File: src/rtl/signed_bcd_converter_if.sv
// signed_bcd_converter_if: request/result bundle for the signed BCD converter
interface signed_bcd_converter_if;
    logic       start;
    logic [7:0] value;
    logic       busy;
    logic       done;
    logic       sign;
    logic [3:0] hundreds;
    logic [3:0] tens;
    logic [3:0] ones;
    modport master (output start, value, input busy, done, sign, hundreds, tens, ones);
    modport slave (input start, value, output busy, done, sign, hundreds, tens, ones);
endinterface

File: src/rtl/signed_bcd_converter.sv
// signed_bcd_converter: 8-bit two's-complement to sign + 3-digit BCD via double-dabble
module signed_bcd_converter (
    input logic clk,
    input logic rst_n,
    signed_bcd_converter_if.slave bus
);
    typedef enum logic [1:0] {IDLE, CONVERT, DONE} state_t;
    state_t state_q, state_d;
    logic [7:0] mag;
    logic [11:0] scratch;
    logic [11:0] adj;
    logic [19:0] shifted;
    logic [2:0] cnt;
    logic sign_cap;
    logic sign_q;
    logic [3:0] hundreds_q, tens_q, ones_q;
    assign adj[3:0] = scratch[3:0] >= 4'd5 ? scratch[3:0] + 4'd3 : scratch[3:0];
    assign adj[7:4] = scratch[7:4] >= 4'd5 ? scratch[7:4] + 4'd3 : scratch[7:4];
    assign adj[11:8] = scratch[11:8] >= 4'd5 ? scratch[11:8] + 4'd3 : scratch[11:8];
    assign shifted = {adj, mag} << 1;
    assign bus.busy = state_q == CONVERT;
    assign bus.done = state_q == DONE;
    assign bus.sign = sign_q;
    assign bus.hundreds = hundreds_q;
    assign bus.tens = tens_q;
    assign bus.ones = ones_q;
    // next state: IDLE waits for start, CONVERT runs 8 iterations, DONE lasts one cycle
    always_comb begin
        state_d = state_q;
        state_d = state_q == IDLE ? (bus.start ? CONVERT : IDLE) :
                  state_q == CONVERT ? (cnt == 3'd7 ? DONE : CONVERT) : IDLE;
    end
    // state register
    always_ff @(posedge clk or negedge rst_n) begin
        if (!rst_n) state_q <= IDLE;
        else state_q <= state_d;
    end
    // capture operand, iterate the shift-add-3 datapath, publish the result on the last iteration
    always_ff @(posedge clk or negedge rst_n) begin
        if (!rst_n) begin
            sign_cap <= 1'b0;
            mag <= 8'd0;
            scratch <= 12'd0;
            cnt <= 3'd0;
            sign_q <= 1'b0;
            hundreds_q <= 4'd0;
            tens_q <= 4'd0;
            ones_q <= 4'd0;
        end else if (state_q == IDLE && bus.start) begin
            sign_cap <= bus.value[7];
            mag <= bus.value[7] ? ~bus.value + 8'd1 : bus.value;
            scratch <= 12'd0;
            cnt <= 3'd0;
        end else if (state_q == CONVERT) begin
            {scratch, mag} <= shifted;
            cnt <= cnt + 3'd1;
            if (cnt == 3'd7) begin
                sign_q <= sign_cap;
                hundreds_q <= shifted[19:16];
                tens_q <= shifted[15:12];
                ones_q <= shifted[11:8];
            end
        end
    end
endmodule

File: src/flat_wrapper.sv
// flat-port wrapper written by rule: the top's interface ports become plain ports
module signed_bcd_converter_flat 
  (clk, rst_n, bus_start, bus_value, bus_busy, bus_done, bus_sign, bus_hundreds, bus_tens, bus_ones);
  signed_bcd_converter_if bus_i ();
  input logic clk;
  input logic rst_n;
  input wire logic [$bits(bus_i.start)-1:0] bus_start;
  input wire logic [$bits(bus_i.value)-1:0] bus_value;
  output wire logic [$bits(bus_i.busy)-1:0] bus_busy;
  output wire logic [$bits(bus_i.done)-1:0] bus_done;
  output wire logic [$bits(bus_i.sign)-1:0] bus_sign;
  output wire logic [$bits(bus_i.hundreds)-1:0] bus_hundreds;
  output wire logic [$bits(bus_i.tens)-1:0] bus_tens;
  output wire logic [$bits(bus_i.ones)-1:0] bus_ones;
  assign bus_i.start = bus_start;
  assign bus_i.value = bus_value;
  assign bus_busy = bus_i.busy;
  assign bus_done = bus_i.done;
  assign bus_sign = bus_i.sign;
  assign bus_hundreds = bus_i.hundreds;
  assign bus_tens = bus_i.tens;
  assign bus_ones = bus_i.ones;
  signed_bcd_converter u_core (.clk(clk), .rst_n(rst_n), .bus(bus_i));
endmodule
File: config.mk
export PLATFORM = asap7
export DESIGN_NAME = signed_bcd_converter_flat
export DESIGN_NICKNAME = d
export VERILOG_FILES = /design/src/rtl/signed_bcd_converter_if.sv /design/src/rtl/signed_bcd_converter.sv /design/src/flat_wrapper.sv
export SDC_FILE = /design/constraint.sdc
export NUM_CORES = 1
export LEC_CHECK = 0
export BUFFER_PORTS_ARGS = -buffer_cell BUFx2_ASAP7_75t_R
export CAP_MARGIN = 25
export CORE_UTILIZATION = 30
export CORNER = BC
export CTS_CLUSTER_SIZE = 24
export DETAILED_ROUTE_END_ITERATION = 10
export PLACE_DENSITY = 0.5
export SLEW_MARGIN = 5
export SYNTH_ARGS = -nofsm -noshare
export SYNTH_HDL_FRONTEND = slang
export SYNTH_SLANG_ARGS = --single-unit
export TNS_END_PERCENT = 10
File: constraint.sdc
# times in ps, capacitances in fF
create_clock -name clk -period 250 [get_ports clk]
set_input_delay 37.5 -clock clk [delete_from_list [all_inputs] [get_ports clk]]
set_output_delay 37.5 -clock clk [all_outputs]
set_load 2 [all_outputs]
==> impl_metrics.json, run 1 <==
{
  "synth_top_flop_cell": "DFFASRHQNx1",
  "cts_hold_buf": 0,
  "rows": 37,
  "cts_tree": "built",
  "period_minus_slack_ps": 229.1,
  "multi_input_area_um2": 13.69,
  "synth_cells": 214,
  "critical_path_required_ps": 213,
  "worst_slew_pin_slew_ps": 127.8,
  "yosysSeqAreaShare_pct": 47.05,
  "syn2layout_area_growth_pct": 16.61,
  "p_total_w": 0.001329,
  "diodes": 0,
  "firstDrtPassIters": 3,
  "overflow": 0,
  "yosys.cell_count.top_type": "DFFASRHQNx1",
  "post-route-util_pct": 35.94,
  "setup_viol": 0,
  "async_flop_share_pct": 100.0,
  "nets": 285,
  "synthSimpleGateAreaFrac_pct": 15.03,
  "io_buffer_count": 25,
  "antenna_left": 0,
  "synth_top_area_share_pct": 47.05,
  "synth_fa_ha_area_share_pct": 0,
  "max_cap_viol_count": 0,
  "status": "complete, no violations",
  "criticalPathCategory": "reg -> out",
  "die_width_um": 12.23,
  "end_kind": "output pin",
  "netlist_top_cells_area": "DFFASRHQNx1, AO21x1, NAND2x1",
  "cts-resized-gates": 0,
  "critPathArrivalTime_ps": 192,
  "skew_ps": 3.936,
  "crit_family": "flip-flops",
  "slew_violations": 0,
  "h-tree-depth": 2,
  "nFillCells": 518,
  "crit_path_start_kind": "flop",
  "insertion_delay_ps": 40,
  "post_drt_via_cell_ratio": 5.860,
  "wl_per_cell_um": 1.582,
  "rsz0062_at_grt": "no",
  "leakage_nw": 16.06,
  "yosys-top-cells-count": "DFFASRHQNx1, INVx1, AO21x1, NAND2x1, OA21x2",
  "cts_buffers": 5,
  "max_freq_mhz": 4366,
  "track_usage_pct": 4.760,
  "drtIter0Drc": 63,
  "clockBufferDepth": 2,
  "synth_cell_types": 32,
  "regArea_um2": 14.78,
  "powerDensity_mw_per_mm2": 36280,
  "hp-class": "in -> reg",
  "synth-xor-area-share_pct": 4.084,
  "dieHeight_um": 12.23,
  "ys_ff_latch": 39,
  "grt_pass1_wl_um": 919,
  "dieArea_um2": 149.6,
  "place_congestion": 0.5016,
  "crit_chain": "INVx2 -> NAND2x1 -> INVx2 -> BUFx2",
  "cts_setup_buffers": 0,
  "ir_drop_v": 0.007941,
  "syn_avg_cell_area_um2": 0.1468,
  "slowest_delay_ps": 63,
  "clk_pin_slew_ps": 27,
  "cp_slowest_cell": "DFFASRHQNx1",
  "yosysWarnings": 1,
  "vias": 2045,
  "drt_wl_total_um": 552,
  "cts_sinks": 39,
  "grt_max_degree": 40,
  "clock-root-buffer": "BUFx2",
  "grt_pass1_vias": 1898,
  "crit_top_cell": "INVx2",
  "drive_above_1_share_pct": 28.73,
  "core_area_um2": 102.0,
  "hold_violations": 0,
  "synth_comb_area_leader": "compound AO/OA/AOI/OAI gates",
  "drc": 0,
  "critPathBufInv": 3,
  "io_pins": 26,
  "yosysTopAreaCell": "DFFASRHQNx1",
  "finalCritPeriodShare_pct": 91.63,
  "worstPathMaxFanout": 13,
  "syn_area_um2": 31.42,
  "tns_ps": 0,
  "timing.slew.headroom_pct": 60.05,
  "initial_utilization_pct": 30.82,
  "synth_compound_area_share_pct": 24.45,
  "hpwl_um": 393.5
}
==> state kept, by name, indices dropped and copies added (netlist names) <==
signal	cells
u_core.cnt	3
u_core.state_q	2
u_core.mag	8
u_core.sign_cap	1
u_core.bus.hundreds	4
u_core.scratch	12
u_core.bus.sign	1
u_core.bus.ones	4
u_core.bus.tens	4
==> cells in the final DEF, fill, tap and decap left out, drive strengths merged, types with 6 or more instances in the layout <==
cell type	n
AO21	24
OA21	12
AO32	6
OA211	6
OR3	9
DFFASRHQN	39
AND3	10
AOI21	7
TIEHI	39
INV	31
BUF	36
NAND2	15
AND2	11
XNOR2	6
==> per-stage QoR <==
stage,instance area (um2),setup WS (ps),hold WS (ps),cells
final,36.64,20.93,14.81,349
after detailed placement,35.84,50.28,38.37,341
after floorplan,33.08,84.11,20.60,252
after CTS,36.63,3.857,13.95,349
after global placement,35.84,51.99,38.32,341
after global routing,36.64,11.67,12.67,349
==> worst register-to-register path: cells and delay by family (launching register included) <==
kind,cells,stage delay [ps]
and+or+nand+nor,3,90
DFF,1,62
buffers and inverters,1,30
AOI/OAI and AO/OA,1,11
==> area by class of cell <==
cell class | instances | area share, %
flip-flops and latches | 39 | 40.35
multi-input cells | 130 | 37.37
well taps | 74 | 5.889
repair buffers | 28 | 5.690
tie cells | 39 | 4.656
inverters | 31 | 3.900
clock buffers | 8 | 2.149
==> worst paths after layout <==
path | cells after the start | from | to | slack [ps]
min in group asynchronous | 1 | rst_n | u_core.bus.tens[1] | 20
max in group asynchronous | 1 | rst_n | u_core.state_q[0] | 206
min | 3 | bus_value[5] | u_core.mag[7] | 15
max | 4 | u_core.state_q[0] | bus_busy | 21
max reg2reg | 5 | u_core.cnt[0] | u_core.bus.tens[0] | 44
min reg2reg | 1 | u_core.bus.hundreds[1] | u_core.bus.hundreds[1] | 39
==> kinds of logic (layout without fill, tap and decap cells) <==
family / after synthesis / in the layout
AOI/OAI and AO/OA: 70 / 70
DFF: 39 / 39
and+or+nand+nor: 52 / 52
xor gates and xnor gates: 8 / 8
buffers and inverters: 44 / 67
other: 1 / 39
==> where the power goes <==
part | switching [W] | internal [W]
sequential | 0.000116 | 0.000392
clock | 0.0000775 | 0.0000680
combinational | 0.000332 | 0.000343
total | 0.000526 | 0.000803
==> per-layer routing <==
metal / routed length (um) / vias to the layer above / share of wire, % / track usage, %
M1: - / 805 / - / -
M2: 237 / 1147 / 43 / 11.51
M3: 253 / 81 / 46 / 8.473
M4: 48 / 12 / 8.7 / 2.192
M5: 13 / 0 / 2.4 / 1.354
M6: 0 / 0 / 0 / 0
M7: 0 / - / 0 / 0
No activity file was read; power rests on OpenSTA's default activity.
==> run 2: changes to the inputs <==
- RECOVER_POWER: not set -> 50
==> impl_metrics.json, run 2 (synthesis gave the netlist of run 1 again) <==
{
  "critical_path_required_ps": 213,
  "r2r_start": "u_core.state_q[0]",
  "io_pins": 26,
  "core_area_um2": 102.0,
  "startpoint": "u_core.state_q[0]",
  "clk_pin_slew_ps": 27,
  "hold_violations": 0,
  "worstPathMaxFanout": 13,
  "clock-root-buffer": "BUFx2",
  "r2r_slack_ps": 39,
  "cp_slowest_cell": "DFFASRHQNx1",
  "leakage_nw": 16.04,
  "post_drt_via_cell_ratio": 5.857,
  "drtIter0Drc": 63,
  "skew_ps": 3.936,
  "io_buffer_count": 25,
  "max_cap_viol_count": 0,
  "largest_register": "u_core.scratch",
  "post-place-cells": 341,
  "track_usage_pct": 4.760,
  "powerDensity_mw_per_mm2": 36290,
  "layout_common_cells": "DFFASRHQNx1, TIEHIx1, BUFx2",
  "reg_top3": "u_core.scratch x12, u_core.mag x8",
  "regArea_um2": 14.78,
  "crit_cells": 4,
  "ir_drop_v": 0.007943,
  "crit_end": "bus_busy",
  "r2r_cells": 4,
  "multi_input_area_um2": 13.68,
  "crit_family": "flip-flops",
  "period_minus_slack_ps": 229.1,
  "cts_tree": "built",
  "diodes": 0,
  "firstDrtPassIters": 3,
  "tns_ps": 0,
  "critPathBufInv": 3,
  "finalCritPeriodShare_pct": 91.62,
  "largest_reg_flops": 12,
  "criticalPathCategory": "reg -> out",
  "overflow": 0,
  "dpl-instance-area_um2": 35.84,
  "cts_sinks": 39,
  "rows": 37,
  "insertion_delay_ps": 40,
  "status": "complete, no violations",
  "place_congestion": 0.5016,
  "clockBufferDepth": 2,
  "final_cells": 349,
  "slew_violations": 0,
  "hold_ws_ps": 14.81,
  "max_freq_mhz": 4366,
  "end_kind": "output pin",
  "initial_utilization_pct": 30.82,
  "hpwl_um": 393.5,
  "wl_per_cell_um": 1.582,
  "slowest_delay_ps": 63,
  "cts_setup_buffers": 0,
  "h-tree-depth": 2,
  "grt_max_degree": 40,
  "reg2reg_to": "u_core.mag[6]",
  "grt_pass1_vias": 1898,
  "dieHeight_um": 12.23,
  "cts-resized-gates": 0,
  "fin_area_um2": 36.63,
  "hp-class": "in -> reg",
  "die_width_um": 12.23,
  "nets": 285,
  "drc": 0,
  "vias": 2044,
  "syn2layout_area_growth_pct": 16.57,
  "critPathArrivalTime_ps": 192,
  "worst_slew_pin_slew_ps": 127.9,
  "pre_cts_ws_ps": 50.28,
  "setup_slack_ps": 20.94,
  "drive_above_1_share_pct": 28.36,
  "cts_buffers": 5,
  "setup_viol": 0,
  "timing.slew.headroom_pct": 60.05,
  "dieArea_um2": 149.6,
  "nFillCells": 519,
  "crit_path_start_kind": "flop",
  "antenna_left": 0,
  "drt_wl_total_um": 552,
  "crit_top_cell": "INVx2",
  "cts_hold_buf": 0,
  "rsz0062_at_grt": "no",
  "crit_chain": "INVx2 -> NAND2x1 -> INVx2 -> BUFx2",
  "grt_pass1_wl_um": 919
}
-- run 2: cell count changes in the layout (fill, tap and decap cells not counted) --
cell and delta:
AND3x1 +1, AND3x2 -1
-- run 2: worst register-to-register path, stage delays in order (launching register included) --
cell,delay [ps]
DFFASRHQNx1,63
AND3x1,61
AO21x1,36
OA21x2,21
AO222x2,18
-- run 2: layout make-up --
cell class,instances,area share (%)
clock buffer,8,2.150
inverter,31,3.901
multi-input combinational,130,37.34
sequential,39,40.37
tap,74,5.892
tie,39,4.658
timing repair buffer,28,5.693
-- run 2: worst min path at each step --
stage	startpoint	endpoint	slack, ps	depth (start not counted)
4_1_cts	bus_value[0]	u_core.mag[0]	14	2
2_1_floorplan	rst_n	u_core.bus.hundreds[0]	21	0
5_1_grt	bus_value[6]	u_core.mag[7]	13	3
6_report	bus_value[5]	u_core.mag[7]	15	3
3_5_place_dp	u_core.bus.hundreds[1]	u_core.bus.hundreds[1]	38	1
3_3_place_gp	u_core.bus.hundreds[1]	u_core.bus.hundreds[1]	38	1
-- run 2: where the power goes --
group / internal (W) / total [W] / switching, W
sequential: 0.000392 / 0.000509 / 0.000116
clock: 0.0000680 / 0.000146 / 0.0000775
combinational: 0.000343 / 0.000675 / 0.000332
-- run 2: routing by layer --
metal	track usage, %	vias up	share of wire [%]	wire length, um
M7	0	-	0	0
M6	0	0	0	0
M5	1.354	0	2.4	13
M4	2.192	12	8.7	48
M3	8.473	81	46	253
M2	11.51	1146	43	237
M1	-	805	-	-
-- run 2: through the flow --
stage	power [W]	util, %
6_report	0.001329	35.92
5_1_grt	0.001388	35.92
4_1_cts	0.001341	35.92
3_5_place_dp	0.001197	35.15
3_3_place_gp	0.001198	35.15
2_1_floorplan	0.001116	-
==> run 3: changes to the inputs <==
- SLEW_MARGIN: 5 -> not set
- clock period: 250 -> 230 ps (I/O delays scaled with it)
==> impl_metrics.json, run 3 (synthesis gave the netlist of run 1 again) <==
{
  "status": "complete, no violations",
  "regArea_um2": 14.78,
  "nFillCells": 543,
  "dieHeight_um": 12.23,
  "timing.slew.headroom_pct": 52.66,
  "setup_viol": 0,
  "drive_above_1_share_pct": 29.50,
  "clock-root-buffer": "BUFx2",
  "skew_ps": 4.443,
  "cp_slowest_cell": "DFFASRHQNx1",
  "grt_max_degree": 40,
  "clk_pin_slew_ps": 26,
  "drt_wl_total_um": 554,
  "wl_per_cell_um": 1.574,
  "drtIter0Drc": 29,
  "criticalPathCategory": "reg -> out",
  "antenna_left": 0,
  "grt_pass1_vias": 1972,
  "ir_drop_v": 0.01055,
  "fin_area_um2": 37.18,
  "worst_slew_pin_slew_ps": 151.5,
  "vias": 2081,
  "overflow": 0,
  "share_comb_of_total_power_pct": 50.2,
  "initial_utilization_pct": 30.82,
  "layout_common_cells": "DFFASRHQNx1, TIEHIx1, BUFx2",
  "crit_chain": "INVx2 -> NAND2x1 -> INVx2 -> BUFx2",
  "slowest_delay_ps": 61,
  "leakage_nw": 16.61,
  "drc": 0,
  "max_freq_mhz": 4492,
  "place_congestion": 0.5159,
  "max_cap_viol_count": 0,
  "multi_input_area_um2": 13.69,
  "syn2layout_area_growth_pct": 18.33,
  "critPathArrivalTime_ps": 188,
  "switching_share_pct": 38.27,
  "critical_path_required_ps": 196,
  "cts_hold_buf": 0,
  "io_pins": 26,
  "reg_top3": "u_core.scratch x12, u_core.mag x8",
  "finalCritPeriodShare_pct": 96.78,
  "period_minus_slack_ps": 222.6,
  "final_cells": 352,
  "cts_buffers": 5,
  "end_kind": "output pin",
  "slew_violations": 0,
  "largest_reg_flops": 12,
  "crit_top_cell": "INVx2",
  "grt_pass1_wl_um": 934,
  "post_drt_via_cell_ratio": 5.912,
  "internal_power_w": 0.0009271,
  "io_buffer_count": 25,
  "insertion_delay_ps": 40,
  "p_clk_share_pct": 13.6,
  "hpwl_um": 388.5,
  "cts_tree": "built",
  "post-place-cells": 343,
  "dieArea_um2": 149.6,
  "dpl-instance-area_um2": 36.01,
  "die_width_um": 12.23,
  "tns_ps": 0,
  "worstPathMaxFanout": 13,
  "diodes": 0,
  "clockBufferDepth": 2,
  "largest_register": "u_core.scratch",
  "switching_power_w": 0.0005747,
  "share_seq_of_total_power_pct": 36.3,
  "rows": 37,
  "crit_path_start_kind": "flop",
  "firstDrtPassIters": 3,
  "core_area_um2": 102.0,
  "h-tree-depth": 2,
  "rsz0062_at_grt": "no",
  "cts_sinks": 39,
  "track_usage_pct": 4.759,
  "powerDensity_mw_per_mm2": 40400,
  "hold_violations": 0,
  "hp-class": "in -> async",
  "nets": 288
}
-- run 3: cell count changes in the layout (fill, tap and decap cells not counted) --
cell	delta
AND3x1	-1
AND3x2	+1
BUFx12	+3
BUFx2	-1
BUFx3	+3
BUFx8	-2
-- run 3: what timing repair did --
| item | 4_1_cts | 5_1_grt |
|---|---|---|
| gates resized for setup | 1 | 0 |
| hold endpoints to repair | 0 | 0 |
| setup buffers | 0 | 1 |
| setup endpoints to repair | 1 | 1 |
-- run 3: final cells by class --
class	count	share of cell area [%]
Multi-Input combinational cell	130	36.82
Tie cell	39	4.588
Sequential cell	39	39.76
Inverter	31	3.843
Tap cell	74	5.804
Clock buffer	8	2.863
Timing Repair Buffer	31	6.314
-- run 3: worst paths after layout --
check	start	end	slack, ps	cells past startpoint
max in group asynchronous	rst_n	u_core.mag[0]	182	1
max	u_core.state_q[0]	bus_busy	7	4
min	rst_n	u_core.bus.tens[1]	8	1
min in group clk	bus_value[0]	u_core.mag[0]	11	2
max reg2reg	u_core.cnt[1]	u_core.bus.tens[0]	28	5
min reg2reg	u_core.bus.hundreds[1]	u_core.bus.hundreds[1]	39	1
-- run 3: routing by layer --
metal,vias up,track usage (%),routed length (um)
M5,0,1.382,12
M7,-,0,0
M4,15,1.871,43
M6,0,0,0
M2,1171,10.79,231
M1,811,-,-
M3,84,9.290,267
-- run 3: power groups by stage --
stage	clock network [W]	registers (W)	logic (W)
6_report	0.000204	0.000545	0.000754
3_3_place_gp	0	0.000554	0.000754
4_1_cts	0.000208	0.000546	0.000757
2_1_floorplan	0	0.000527	0.000686
3_5_place_dp	0	0.000554	0.000754
5_1_grt	0.000215	0.000555	0.000798
-- run 3: through the flow --
| step | util, % | power (W) | worst slack, ps | hold WS (ps) |
|---|---|---|---|---|
| floorplan | - | 0.001213 | 64.11 | 17.60 |
| global placement | 35.32 | 0.001307 | 33.91 | 38.16 |
| detailed placement | 35.32 | 0.001308 | 31.44 | 38.72 |
| CTS | 36.38 | 0.001512 | 4.221 | 10.37 |
| global route | 36.46 | 0.001567 | 0.4266 | 9.373 |
| finish | 36.46 | 0.001502 | 7.399 | 8.451 |
-- run 3: critical path: cells and delay by family, from the launching register on --
family	cells	cell delay (ps)
buffers and inverters	3	63
DFF	1	61
and+or+nand+nor	1	22
